## src/rtl/niu_tx_arbiter.sv

```systemverilog
// -----------------------------------------------------------------------------
// niu_tx_arbiter
//   Packet-level round-robin arbiter sharing the NIU 10GBASE-R MAC transmit
//   AXI-Stream port between NUM_PORTS requesters, clk156 domain. A grant is
//   held for a whole frame so frames never interleave. Frames longer than
//   MAX_BEATS are cut on beat MAX_BEATS (tlast+tuser forced) and the rest of
//   the source frame is drained and discarded. New grants wait for link_ready.
//
// Ports:
//   clk156, aresetn        clock, synchronous active-low reset
//   link_ready             NIU reset done; gates new grants only
//   s_axis_*               NUM_PORTS requester slave streams (port i at slice i)
//   m_axis_*               master stream to NIU tx_axis; tuser=1 marks bad frame
//   grant_idx              currently or most recently granted port
//   busy                   high while a frame is being passed or drained
//   oversize_cnt           saturating count of truncated frames
// -----------------------------------------------------------------------------
module niu_tx_arbiter #(
    parameter int NUM_PORTS = 4,
    parameter int DATA_W    = 64,
    parameter int MAX_BEATS = 1200
) (
    input  logic                          clk156,
    input  logic                          aresetn,
    input  logic                          link_ready,
    input  logic [NUM_PORTS*DATA_W-1:0]   s_axis_tdata,
    input  logic [NUM_PORTS*DATA_W/8-1:0] s_axis_tkeep,
    input  logic [NUM_PORTS-1:0]          s_axis_tvalid,
    input  logic [NUM_PORTS-1:0]          s_axis_tlast,
    output logic [NUM_PORTS-1:0]          s_axis_tready,
    output logic [DATA_W-1:0]             m_axis_tdata,
    output logic [DATA_W/8-1:0]           m_axis_tkeep,
    output logic                          m_axis_tvalid,
    output logic                          m_axis_tlast,
    output logic                          m_axis_tuser,
    input  logic                          m_axis_tready,
    output logic [$clog2(NUM_PORTS)-1:0]  grant_idx,
    output logic                          busy,
    output logic [15:0]                   oversize_cnt
);

    localparam int KEEP_W = DATA_W / 8;
    localparam int IDX_W  = $clog2(NUM_PORTS);
    localparam int CNT_W  = $clog2(MAX_BEATS + 1);
    localparam logic [IDX_W-1:0] LAST_PORT  = IDX_W'(NUM_PORTS - 1);
    localparam logic [CNT_W-1:0] FINAL_BEAT = CNT_W'(MAX_BEATS - 1);

    typedef enum logic [1:0] {
        ST_IDLE,
        ST_XFER,
        ST_DRAIN
    } state_t;

    state_t           r_state, w_state_nxt;
    logic [IDX_W-1:0] r_grant, w_grant_nxt;
    logic [IDX_W-1:0] r_last_grant, w_last_grant_nxt;
    logic [CNT_W-1:0] r_beat_cnt, w_beat_cnt_nxt;
    logic [15:0]      r_oversize_cnt, w_oversize_cnt_nxt;

    logic [DATA_W-1:0] w_port_data [NUM_PORTS];
    logic [KEEP_W-1:0] w_port_keep [NUM_PORTS];

    logic             w_req_any;
    logic [IDX_W-1:0] w_req_pick;
    logic             w_src_valid;
    logic             w_src_last;
    logic             w_trunc;

    // Port that sits 'offset' places above 'base', wrapping at NUM_PORTS.
    function automatic logic [IDX_W-1:0] port_after(input logic [IDX_W-1:0] base,
                                                    input int unsigned      offset);
        int unsigned sum;
        sum = 32'(base) + offset;
        return IDX_W'(sum % 32'(NUM_PORTS));
    endfunction

    always_comb begin
        for (int unsigned i = 0; i < 32'(NUM_PORTS); i++) begin
            w_port_data[i] = s_axis_tdata[i*DATA_W +: DATA_W];
            w_port_keep[i] = s_axis_tkeep[i*KEEP_W +: KEEP_W];
        end
    end

    // First requester searching upward from the port after the last grant.
    always_comb begin
        w_req_any  = 1'b0;
        w_req_pick = r_last_grant;
        for (int unsigned i = 1; i <= 32'(NUM_PORTS); i++) begin
            if (!w_req_any && s_axis_tvalid[port_after(r_last_grant, i)]) begin
                w_req_any  = 1'b1;
                w_req_pick = port_after(r_last_grant, i);
            end
        end
    end

    always_comb begin
        w_src_valid = s_axis_tvalid[r_grant];
        w_src_last  = s_axis_tlast[r_grant];
        // Beat number MAX_BEATS is presented while the count of completed
        // beats equals MAX_BEATS-1; a source tlast there is a clean finish.
        w_trunc     = (r_beat_cnt == FINAL_BEAT) && !w_src_last;

        w_state_nxt        = r_state;
        w_grant_nxt        = r_grant;
        w_last_grant_nxt   = r_last_grant;
        w_beat_cnt_nxt     = r_beat_cnt;
        w_oversize_cnt_nxt = r_oversize_cnt;

        s_axis_tready = '0;
        m_axis_tdata  = '0;
        m_axis_tkeep  = '0;
        m_axis_tvalid = 1'b0;
        m_axis_tlast  = 1'b0;
        m_axis_tuser  = 1'b0;

        case (r_state)
            ST_IDLE: begin
                if (link_ready && w_req_any) begin
                    w_state_nxt    = ST_XFER;
                    w_grant_nxt    = w_req_pick;
                    w_beat_cnt_nxt = '0;
                end
            end
            ST_XFER: begin
                m_axis_tdata           = w_port_data[r_grant];
                m_axis_tkeep           = w_port_keep[r_grant];
                m_axis_tvalid          = w_src_valid;
                m_axis_tlast           = w_src_last | w_trunc;
                m_axis_tuser           = w_trunc;
                s_axis_tready[r_grant] = m_axis_tready;
                if (w_src_valid && m_axis_tready) begin
                    w_beat_cnt_nxt = r_beat_cnt + 1'b1;
                    if (w_src_last) begin
                        w_state_nxt      = ST_IDLE;
                        w_last_grant_nxt = r_grant;
                    end else if (w_trunc) begin
                        w_state_nxt      = ST_DRAIN;
                        w_last_grant_nxt = r_grant;
                        if (r_oversize_cnt != 16'hFFFF) begin
                            w_oversize_cnt_nxt = r_oversize_cnt + 16'd1;
                        end
                    end
                end
            end
            ST_DRAIN: begin
                // Swallow the remainder of the cut frame up to its own tlast.
                s_axis_tready[r_grant] = 1'b1;
                if (w_src_valid && w_src_last) begin
                    w_state_nxt = ST_IDLE;
                end
            end
            default: begin
                w_state_nxt = ST_IDLE;
            end
        endcase
    end

    always_ff @(posedge clk156) begin
        if (!aresetn) begin
            r_state        <= ST_IDLE;
            r_grant        <= '0;
            r_last_grant   <= LAST_PORT;
            r_beat_cnt     <= '0;
            r_oversize_cnt <= '0;
        end else begin
            r_state        <= w_state_nxt;
            r_grant        <= w_grant_nxt;
            r_last_grant   <= w_last_grant_nxt;
            r_beat_cnt     <= w_beat_cnt_nxt;
            r_oversize_cnt <= w_oversize_cnt_nxt;
        end
    end

    assign grant_idx    = r_grant;
    assign busy         = (r_state != ST_IDLE);
    assign oversize_cnt = r_oversize_cnt;

endmodule

```

## config.mk

```make
export PLATFORM = ihp-sg13g2
export DESIGN_NAME = niu_tx_arbiter
export DESIGN_NICKNAME = d
export VERILOG_FILES = /design/src/rtl/niu_tx_arbiter.sv
export SDC_FILE = /design/constraint.sdc
export NUM_CORES = 1
export LEC_CHECK = 0
export ABC_AREA = 1
export ABC_CLOCK_PERIOD_IN_PS = 1600
export BUFFER_PORTS_ARGS = -buffer_cell sg13g2_buf_4
export CORE_MARGIN = 24
export CORE_UTILIZATION = 39
export CTS_CLUSTER_DIAMETER = 200
export DETAILED_ROUTE_END_ITERATION = 10
export MAX_ROUTING_LAYER = Metal4
export PLACE_DENSITY = 0.89
export SLEW_MARGIN = 15
export SYNTH_ARGS = -nofsm -noshare
export SYNTH_HDL_FRONTEND = slang
export SYNTH_SLANG_ARGS = --single-unit
export TNS_END_PERCENT = 30
```

## constraint.sdc

```tcl
create_clock -name clk156 -period 1.6 [get_ports clk156]
set_clock_uncertainty 0.1 [all_clocks]
set_input_delay 0.08 -clock clk156 [delete_from_list [all_inputs] [get_ports clk156]]
set_output_delay 0.08 -clock clk156 [all_outputs]
set_load 0.1 [all_outputs]
```

# --- Word-level counts from Yosys, hierarchy flattened ---
# Index checks and enable logic that the tools add are counted.
word_totals:
  regBits: 33
  input_bits: 300
  out_inout_bits: 98
  word_cells: 96
op_classes:
  add_sub_neg: 6
  n_lt_le_gt_ge: 7
  n_eq_ne: 8
  muxes: 45
  bitwise_logic: 4
  reduce_logical: 21
op_table:
  columns: ["operator", "n"]
  rows:
  - ["2-to-1 mux 64 bit", 3]
  - ["binary-select mux 64 bit (select 2 bit)", 1]
  - ["2-to-1 mux 8 bit", 3]
  - ["2-to-1 mux 11 bit", 2]
  - ["2-to-1 mux 2 bit", 11]
  - ["case mux 11 bit (2 select lines)", 1]
  - ["adder 16 x 1 -> 16 bit (second input constant)", 1]
  - ["binary-select mux 8 bit (select 2 bit)", 1]
  - ["!= test 16 bit (second input constant)", 1]
  - ["less-than comparator 2 x 3 -> 1 bit (second input constant)", 5]
  - ["2-to-1 mux 1 bit", 14]
  - ["binary-select mux 1 bit (select 2 bit)", 6]
  - ["adder 11 x 1 -> 11 bit (second input constant)", 1]
  - ["equality test 11 bit (second input constant)", 1]
  - ["logical AND 1 bit", 8]
  - ["case mux 4 bit (2 select lines)", 1]
  - ["!= test 2 bit (second input constant)", 3]
  - ["case mux 2 bit (3 select lines)", 1]
  - ["AND reduction 3 bit", 2]
  - ["nonzero test 2 bit", 3]
  - ["AND reduction 5 bit", 1]
  - ["adder 2 x 1 -> 2 bit (second input constant)", 2]
  - ["adder 2 bit (second input constant)", 2]
  - ["AND 4 bit", 1]
  - ["13 further kinds", 16]

# --- Depth between registers and ports, before layout ---
# Gate-level depths: netlist of the first run.
depth:
  word_depth: 16
  ltp_mapped: 15
  depth_no_buf: 13

# --- Worst setup path before layout of the first run ---
# No wires, ideal clock.
synth_path:
  path_kind: "reg2out"
  startpoint: "register r_grant[0] (netlist: grant_idx[0])"
  endpoint: "output m_axis_tdata[0]"
  arrival_time_ns: 1.762
  t_required_ns: 1.420
  setup_slack_ns: -0.342
  stages_incl_launch_ff: 8
  path_buffers: 3
  cell_sequence: "dfrbpq_1 buf_8 inv_2 nor2_2 buf_1 buf_1 a22oi_1 a21oi_1"
synth_between:
  elab_chain_len: 5
synth_rtl:
  columns: ["item", "line", "source"]
  rows:
  - ["from (decl)", "55", "logic [IDX_W-1:0] r_grant, w_grant_nxt;"]
  - ["from (signal assigned)", "167", "r_grant <= w_grant_nxt;"]
  - ["inverter 2 -> 3 bit (implied by the code)", "125", "m_axis_tdata = w_port_data[r_grant];"]
  - ["binary-select mux 64 bit (select 2 bit)", "125", null]
  - ["2-to-1 mux 64 bit (implied by the code) (2 in a row)", "125", null]
  - ["2-to-1 mux 64 bit", "116", "case (r_state)"]
  - ["to (decl)", "31", "output logic [DATA_W-1:0] m_axis_tdata,"]
# No other way between the ends. The select of a mux whose other input is x is not followed.

# --- Final worst setup path of the first run ---
layout_path:
  startpoint: "register r_grant[1] (netlist: grant_idx[1])"
  endpoint: "register r_oversize_cnt[9] (netlist: oversize_cnt[9])"
layout_between:
  elab_chain_len: 5
  word_cells_on_any_way: 9
  cone_classes: "mux (4); bitwise (1); reduce/logical (4)"
layout_rtl:
  columns: ["item", "line", "source"]
  rows:
  - ["binary-select mux 1 bit (select 2 bit)", "98", "w_src_last = s_axis_tlast[r_grant];"]
  - ["2-to-1 mux 1 bit (implied by the code)", "98", null]
  - ["logical NOT 1 bit", "101", "w_trunc = (r_beat_cnt == FINAL_BEAT) && !w_src_last;"]
  - ["logical AND 1 bit", "101", null]
  - ["AND reduction 5 bit (no source line) (*)", null, null]
  - ["to (signal assigned)", "170", "r_oversize_cnt <= w_oversize_cnt_nxt;"]
  - ["to (decl)", "58", "logic [15:0] r_oversize_cnt, w_oversize_cnt_nxt;"]
# Mark *: on every way between the ends. The rest lies on a longest branch, timed or not. The select of a mux whose other input is x is not followed.
# A chain may end at the register's enable or synchronous reset.

==> impl_metrics.json, run 1 <==
{
  "status": "finished, violations left",
  "violations": "negative setup slack",
  "worstMarginPinSlew_ns": 0.241,
  "syn_inst": 534,
  "wl_um": 44300,
  "slowest_delay_ns": 0.25,
  "ir_drop_mv": 6.54,
  "yosys_warnings": 1,
  "place_ws_ns": -0.0654,
  "coreArea_um2": 15200,
  "cp_num_buf_inv": 1,
  "die_w_um": 174,
  "max_slew_margin_pct": 90.4,
  "p_int_mw": 2.36,
  "rows": 32,
  "cts_tree": "built",
  "gr-usage-all-layers_pct": 24.5,
  "final_cell_mix": "373 x buf_4, 146 x a22oi_1, 61 x a21oi_1",
  "clock_power_share_pct": 10.5,
  "switchingPower_mw": 1.80,
  "worstHoldPathType": "primary input to flop",
  "final_max_slew_viol_count": 0,
  "worstPathMaxFanout": 7,
  "via_count": 6807,
  "io_pins": 398,
  "drive_above_1_share_pct": 52.3,
  "layoutNonFillerInstCount": 1027,
  "path_depth": 11,
  "nets": 1322,
  "min_path_cells": 3,
  "final_antenna_net_count": 0,
  "reg2reg_to": "oversize_cnt[9]",
  "taps": 0,
  "synth-seq-cells": 33,
  "r2r_setup_slack_ns": -0.07,
  "crit_top_cell": "nor3_2",
  "netlist_area_um2": 6210,
  "drv_fanout": 0,
  "seq_area_frac_synth_pct": 26.1,
  "nFillCells": 484,
  "switching_share_pct": 43.2,
  "drtIter0Drc": 667,
  "r2r_cells": 11,
  "syn_to_final_growth_pct": 119,
  "clk_latency_ns": 0.22,
  "cp-startpoint": "grant_idx[1]",
  "path_class": "flop to flop",
  "clkSinkCount": 33,
  "endpoint": "oversize_cnt[9]",
  "drc": 0,
  "dieArea_um2": 30300,
  "setup_violations": 8,
  "top_layer_used": "Metal4",
  "grt_max_degree": 9,
  "crit_family": "simple AND/OR/NAND/NOR gates",
  "metal3_wirelength_um": 20000,
  "grt_pass1_wl_um": 57200,
  "insertedDiodeCount": 0,
  "firstDrtPassIters": 5,
  "cts_buffer_depth": 2,
  "metal2_length_um": 20100,
  "final_common_cell": "buf_4",
  "cts-root-buf": "buf_4",
  "cts_hold_buf": 0,
  "grt_pass1_vias": 6083,
  "startpoint_type": "flop",
  "hold_viol_final": 0,
  "cp_slowest_cell": "dfrbpq_2",
  "pwr_density_cell_nw_per_um2": 306,
  "worstPathArrival_ns": 1.66,
  "cp.required_ns": 1.59,
  "dp_hpwl_um": 37900,
  "comb_power_share_pct": 62.0,
  "period_minus_slack_ns": 1.67,
  "via_per_inst": 6.63,
  "yosysUniqueCellTypes": 26,
  "rsz0062_at_grt": "true",
  "portBuffers": 397,
  "cts_buffers": 9,
  "dpl.cell_count": 999,
  "r2r-start": "grant_idx[1]",
  "antenna_found_initial": 0,
  "overflow": 0,
  "crit_chain": "nor2_2, nand2_1, nand2_1, nor3_2, nand2_2, nor2b_2, nand3_1, nor3_2, buf_1, nor2_2, nor3_2",
  "fin_crit_sh_pct": 104,
  "leakagePower_nw": 282,
  "sequentialPowerShare_pct": 27.5,
  "ctsHtreeMaxLevel": 3,
  "die_h_um": 174,
  "finalWeightedCongestion": 1.04,
  "final_core_util_pct": 89.3,
  "finalPower_mw": 4.16,
  "clk_pin_slew_ns": 0.05,
  "metal4_length_um": 4120,
  "end_kind": "flop",
  "avgRoutedWirePerCell_um": 43.1,
  "cap_violations": 0,
  "setup_ws_ns": -0.0663,
  "syn_area_per_cell_um2": 11.6,
  "initial_core_util_pct": 40.8,
  "max_freq_mhz": 600
}
## worst min-delay path by stage
stage | from | endpoint | slack, ns
floorplan | r_beat_cnt[3] | r_beat_cnt[3] | 0.17
global placement | r_beat_cnt[3] | r_beat_cnt[3] | 0.19
detailed placement | r_beat_cnt[3] | r_beat_cnt[3] | 0.20
CTS | aresetn | oversize_cnt[5] | 0.04
global route | aresetn | oversize_cnt[9] | 0.05
finish | aresetn | oversize_cnt[9] | 0.06
## cells in the mapped netlist (all sizes together)
master / n / area, um^2
inv: 33 / 187
nand3: 27 / 245
buf: 48 / 417
nand4: 3 / 32.7
o21ai: 9 / 81.6
nand3b: 1 / 12.7
nor2b: 10 / 94.3
nor2: 41 / 323
a21oi: 105 / 953
a22oi: 146 / 1580
or2: 1 / 9.07
nand2b: 4 / 36.3
nand2: 50 / 370
a221oi: 1 / 14.5
xnor2: 2 / 29.0
dfrbpq: 33 / 1620
and2: 5 / 45.4
nor3: 14 / 142
tiehi: 1 / 7.26
## power groups by stage
stage,Sequential [mW],Clock (mW),Combinational [mW]
4_1_cts,1.14,0.437,2.31
3_3_place_gp,1.15,0,2.20
5_1_grt,1.15,0.477,2.66
3_5_place_dp,1.16,0,2.24
2_1_floorplan,1.17,0,1.32
6_report,1.15,0.435,2.58
## layer usage
layer,up-vias,track usage [%]
Metal5,-,-
Metal2,3298,42.1
Metal1,2968,-
Metal4,0,0.930
Metal3,541,29.2
## state kept, by name, summed over array words and instances (netlist names)
| signal | cells |
|---|---|
| r_state | 2 |
| oversize_cnt | 16 |
| r_last_grant | 2 |
| r_beat_cnt | 11 |
| grant_idx | 2 |
## tightest hold or removal path: cells and delay by family
kind | cells | cell delay (ns)
buf+inv | 2 | 0.19
simple gates | 1 | 0.07
## per-stage QoR
step	hold slack (ns)	TNS [ns]	instance area (um^2)
finish	0.0588	-0.215	13600
global route	0.0547	-1.74	13600
CTS	0.0445	0	12900
detailed placement	0.195	-0.458	12600
global placement	0.195	0	12600
floorplan	0.174	-7.07	6590
## kinds of logic after synthesis
| group | Yosys count | share of synthesized area (%) |
|---|---|---|
| xor+xnor | 2 | 0.468 |
| flops | 33 | 26.1 |
| buf+inv | 81 | 9.75 |
| other cells | 1 | 0.117 |
| simple gates | 156 | 21.1 |
| compound gates | 261 | 42.5 |
## timing repair
action	CTS	global route
pin swaps	0	13
setup buffers	0	12
gates resized for setup	42	103
endpoints found under the setup margin	67	85
## area by class of cell
class	count	area (um^2)	share of cell area (%)
Clock buffer	9	131	0.961
Clock inverter	7	38.1	0.280
Inverter	33	187	1.38
Multi-Input combinational cell	419	4270	31.4
Sequential cell	33	1620	11.9
Tie cell	33	240	1.76
Timing Repair Buffer	493	7100	52.3
Note: power is estimated with default switching activity, not from simulation.
==> inputs of run 2 (changes only) <==
Settings changed: RECOVER_POWER set to 50.
==> run 2 against run 1 <==
Combinational power about the same. Critical path depth is the same. Total power is essentially flat. The run still ends with negative setup slack unresolved. Highest routed layer unchanged. Cell area down 0.75%.
==> impl_metrics.json, run 2 (synthesis results as in run 1) <==
{
  "firstDrtPassIters": 5,
  "cp.required_ns": 1.59,
  "dpl.cell_count": 999,
  "cts_buffers": 9,
  "cp_slowest_cell": "dfrbpq_2",
  "via_count": 6786,
  "setup-tns-final_ns": -0.179,
  "die_w_um": 174,
  "reg2reg_to": "oversize_cnt[9]",
  "end_kind": "flop",
  "initial_core_util_pct": 40.8,
  "cts_buffer_depth": 2,
  "syn_to_final_growth_pct": 117,
  "nFillCells": 492,
  "setup_violations": 8,
  "grt_pass1_wl_um": 57200,
  "dp_hpwl_um": 37900,
  "wl_um": 44300,
  "io_pins": 398,
  "cts-root-buf": "buf_4",
  "max_freq_mhz": 606,
  "metal3_wirelength_um": 20000,
  "worstMarginPinSlew_ns": 0.432,
  "clkSinkCount": 33,
  "r2r_cells": 11,
  "violations": "negative setup slack",
  "final_common_cell": "buf_4",
  "worstPathArrival_ns": 1.64,
  "switching_share_pct": 43.2,
  "dieArea_um2": 30300,
  "clock_power_share_pct": 10.4,
  "via_per_inst": 6.61,
  "min_to": "oversize_cnt[9]",
  "avgRoutedWirePerCell_um": 43.1,
  "metal4_length_um": 4160,
  "setup_ws_ns": -0.0507,
  "portBuffers": 397,
  "grt_pass1_vias": 6083,
  "finalPower_mw": 4.16,
  "overflow": 0,
  "drv_fanout": 0,
  "status": "finished, violations left",
  "r2r-start": "grant_idx[1]",
  "crit_chain": "nor2_2, nand2_1, nand2_1, nor3_2, nand2_2, nor2b_2, nand3_1, nor3_2, buf_1, nor2_2, nor3_2",
  "taps": 0,
  "nets": 1322,
  "startpoint_type": "flop",
  "drtIter0Drc": 661,
  "gr-usage-all-layers_pct": 24.5,
  "antenna_found_initial": 0,
  "final_max_slew_viol_count": 0,
  "final_core_util_pct": 88.7,
  "drc": 0,
  "sequentialPowerShare_pct": 27.5,
  "cap_violations": 0,
  "die_h_um": 174,
  "worstHoldStart": "aresetn",
  "rows": 32,
  "final_cell_mix": "359 x buf_4, 146 x a22oi_1, 61 x a21oi_1",
  "clk_pin_slew_ns": 0.05,
  "layoutNonFillerInstCount": 1027,
  "coreArea_um2": 15200,
  "leakagePower_nw": 285,
  "final_antenna_net_count": 0,
  "worstHoldPathType": "primary input to flop",
  "p_int_mw": 2.36,
  "clk_latency_ns": 0.22,
  "r2r_setup_slack_ns": -0.05,
  "pwr_density_cell_nw_per_um2": 308,
  "largest_reg_flops": 16,
  "comb_power_share_pct": 62.0,
  "fin_crit_sh_pct": 103,
  "metal2_length_um": 20100,
  "cts_tree": "built",
  "slowest_delay_ns": 0.25,
  "switchingPower_mw": 1.79,
  "crit_top_cell": "nor3_2",
  "rsz0062_at_grt": "true",
  "max_slew_margin_pct": 82.8,
  "drive_above_1_share_pct": 50.9,
  "hold_viol_final": 0,
  "period_minus_slack_ns": 1.65,
  "ctsHtreeMaxLevel": 3,
  "insertedDiodeCount": 0,
  "finalWeightedCongestion": 1.04,
  "min_path_cells": 3,
  "ir_drop_mv": 6.65,
  "grt_max_degree": 9,
  "worstPathMaxFanout": 7,
  "path_class": "flop to flop"
}
==> run 2: how the worst max path moves through the flow <==
stage | startpoint | endpoint | slack [ns]
finish | grant_idx[1] | oversize_cnt[9] | -0.05
global route | r_state[0] | oversize_cnt[9] | -0.17
CTS | r_state[0] | m_axis_tdata[55] | 0.0008
detailed placement | r_last_grant[0] | r_beat_cnt[4] | -0.07
global placement | r_last_grant[0] | r_beat_cnt[2] | 0.10
floorplan | grant_idx[0] | m_axis_tdata[35] | -0.16
==> run 2: metal layers <==
metal	vias to the layer above	part of all wire, %	track usage (%)
Metal1	2969	-	-
Metal2	3271	45	42.1
Metal3	546	45	29.2
Metal4	0	9.4	0.930
Metal5	-	0	-
==> run 2: area by class of cell <==
type / instances / area [um^2] / share of cell area (%)
multi-input combinational: 419 / 4270 / 31.6
inverter: 33 / 187 / 1.39
sequential: 33 / 1620 / 12.0
tie: 33 / 240 / 1.78
clock buffer: 9 / 131 / 0.969
timing repair buffer: 493 / 7000 / 51.9
clock inverter: 7 / 38.1 / 0.282
==> run 2: per-stage QoR <==
step                      setup WS (ns)  hold WS [ns]  cell area (um^2)
after CTS                      0.000835        0.0445             12900
after global placement            0.102         0.195             12600
after floorplan                  -0.164         0.174              6590
final                           -0.0507        0.0597             13500
after detailed placement        -0.0654         0.195             12600
after global routing             -0.174        0.0547             13500
==> run 2: critical path: cells and delay by family (launching register included) <==
kind / cells / cell delay [ns]
buffers and inverters: 1 / 0.14
flip-flops: 1 / 0.25
AND/OR/NAND/NOR: 10 / 1.04
==> run 2: power groups by stage <==
stage	sequential [mW]	combinational (mW)	clock, mW
floorplan	1.17	1.32	0
detailed placement	1.16	2.24	0
CTS	1.14	2.31	0.437
global route	1.15	2.66	0.477
finish	1.14	2.58	0.433
global placement	1.15	2.20	0
==> run 2: repair_timing <==
item,in CTS,in global routing
gates resized for setup,42,103
hold buffers,0,0
setup buffers,0,12
pin swaps,0,13
endpoints found under the setup margin,67,85
==> inputs of run 3 (changes only) <==
Settings changed: CORE_ASPECT_RATIO set to 0.7.
==> run 3 against run 2 <==
The run still ends with negative setup slack unresolved. Via count grew 10%. Routed wire length increased by 4.7%. Global-route usage fell by 0.26 points. Largest cell class unchanged. Cell count increased by 3.7%. Count of clock-buffer cells in the layout unchanged. Utilization up 0.49 points. Register-to-register slack got worse by 0.03 ns. Critical path type unchanged. Sequential cell count did not move. Sequential power about the same.
==> impl_metrics.json, run 3 (synthesis results as in run 1) <==
{
  "ir_drop_mv": 9.87,
  "nFillCells": 479,
  "finalPower_mw": 4.42,
  "avgRoutedWirePerCell_um": 43.5,
  "via_per_inst": 7.04,
  "largest_reg_flops": 16,
  "antenna_found_initial": 0,
  "rows": 27,
  "worstHoldPathType": "primary input to flop",
  "min_to": "r_beat_cnt[8]",
  "cts_buffer_depth": 2,
  "fin_crit_sh_pct": 105,
  "status": "finished, violations left",
  "r2r_cells": 13,
  "clk_latency_ns": 0.17,
  "setup-tns-final_ns": -1.09,
  "hold_viol_final": 0,
  "cts_tree": "built",
  "cts-root-buf": "buf_8",
  "period_minus_slack_ns": 1.68,
  "setup_violations": 30,
  "die_h_um": 154,
  "syn_to_final_growth_pct": 121,
  "max_freq_mhz": 594,
  "final_common_cell": "buf_4",
  "final_antenna_net_count": 0,
  "seqCellArea_um2": 1630,
  "min_path_cells": 3,
  "initial_core_util_pct": 40.3,
  "insertedDiodeCount": 0,
  "worstMarginPinSlew_ns": 0.446,
  "fin_area_um2": 13700,
  "final_max_slew_viol_count": 0,
  "dp_hpwl_um": 37600,
  "leakagePower_nw": 283,
  "r2r_setup_slack_ns": -0.08,
  "startpoint_type": "flop",
  "io_pins": 398,
  "drtIter0Drc": 1096,
  "placedInstanceArea_um2": 12600,
  "grt_pass1_wl_um": 57700,
  "pwr_density_cell_nw_per_um2": 323,
  "nets": 1360,
  "coreArea_um2": 15400,
  "cap_violations": 0,
  "via_count": 7498,
  "portBuffers": 397,
  "dieArea_um2": 30500,
  "die_w_um": 199,
  "setup_ws_ns": -0.0843,
  "rsz0062_at_grt": "true",
  "cp.required_ns": 1.55,
  "wl_um": 46300,
  "hold_ws_ns": 0.0901,
  "final_core_util_pct": 89.2,
  "end_kind": "flop",
  "violations": "negative setup slack",
  "worstHoldStart": "aresetn",
  "drv_fanout": 0,
  "cts_buffers": 9,
  "max_slew_margin_pct": 82.2,
  "clkSinkCount": 33,
  "drive_above_1_share_pct": 49.9,
  "worstPathMaxFanout": 7,
  "r2r-start": "grant_idx[0]",
  "worstPathArrival_ns": 1.63,
  "clk_pin_slew_ns": 0.03,
  "final_cell_mix": "366 x buf_4, 146 x a22oi_1, 95 x buf_1",
  "grt_max_degree": 9,
  "grt_pass1_vias": 6298,
  "firstDrtPassIters": 4,
  "gr-usage-all-layers_pct": 24.2,
  "overflow": 0,
  "taps": 0,
  "drc": 0,
  "finalWeightedCongestion": 0.986,
  "reg2reg_to": "oversize_cnt[11]",
  "multiInputGateArea_um2": 4280,
  "path_class": "flop to flop",
  "ctsHtreeMaxLevel": 3
}
run 3: cell count changes in the layout (fill, tap and decap cells not counted), sizes merged:
cell | previous run | this run
buf | 502 | 540
run 3: how the worst max path moves through the flow:
| stage | slack [ns] | startpoint | depth (start not counted) | end |
|---|---|---|---|---|
| after floorplan | -0.16 | grant_idx[0] | 7 | m_axis_tdata[35] |
| after global placement | 0.11 | r_last_grant[0] | 11 | r_beat_cnt[6] |
| after detailed placement | -0.06 | r_last_grant[0] | 11 | r_beat_cnt[6] |
| after CTS | -0.01 | grant_idx[1] | 7 | m_axis_tdata[44] |
| after global routing | -0.16 | grant_idx[0] | 13 | oversize_cnt[11] |
| final | -0.08 | grant_idx[0] | 13 | oversize_cnt[11] |
run 3: layout make-up:
class / instances / area share [%]
flip-flops and latches: 33 / 11.9
repair buffers: 531 / 51.9
inverters: 33 / 1.46
multi-input cells: 419 / 31.2
tie cells: 33 / 1.75
clock inverters: 7 / 0.278
clock buffers: 9 / 1.55
run 3: where the power goes:
group / switching, mW / internal, mW
Clock: 0.277 / 0.426
Sequential: 0.0174 / 1.13
Combinational: 1.59 / 0.975
run 3: metrics by stage:
| stage | cells | worst slack (ns) |
|---|---|---|
| floorplan | 566 | -0.164 |
| global placement | 1005 | 0.110 |
| detailed placement | 1005 | -0.0613 |
| CTS | 1026 | -0.0120 |
| global route | 1065 | -0.163 |
| finish | 1065 | -0.0843 |
run 3: critical path: stages, from the launching register on:
cell      delay, ns
dfrbpq_2       0.24
buf_2          0.12
nand3_1        0.11
nand2_2        0.07
nor2_2         0.06
nor2_2         0.09
nor2b_2        0.16
nand3_1        0.11
buf_4          0.11
nor3_2         0.08
buf_2          0.12
nand2b_1       0.09
nand2_1        0.05
a21oi_1        0.04
run 3: routing by layer:
layer | global-route usage, % | up-vias | wire, um
Metal1 | - | 3040 | -
Metal2 | 45.0 | 3654 | 21100
Metal5 | - | - | 0
Metal3 | 26.1 | 804 | 19000
Metal4 | 1.16 | 0 | 6210
run 3: repair_timing:
item / 4_1_cts / 5_1_grt
pin swaps: 3 / 23
hold buffers: 0 / 0
setup endpoints to repair: 62 / 89
setup buffers: 5 / 39
gates resized for setup: 21 / 98
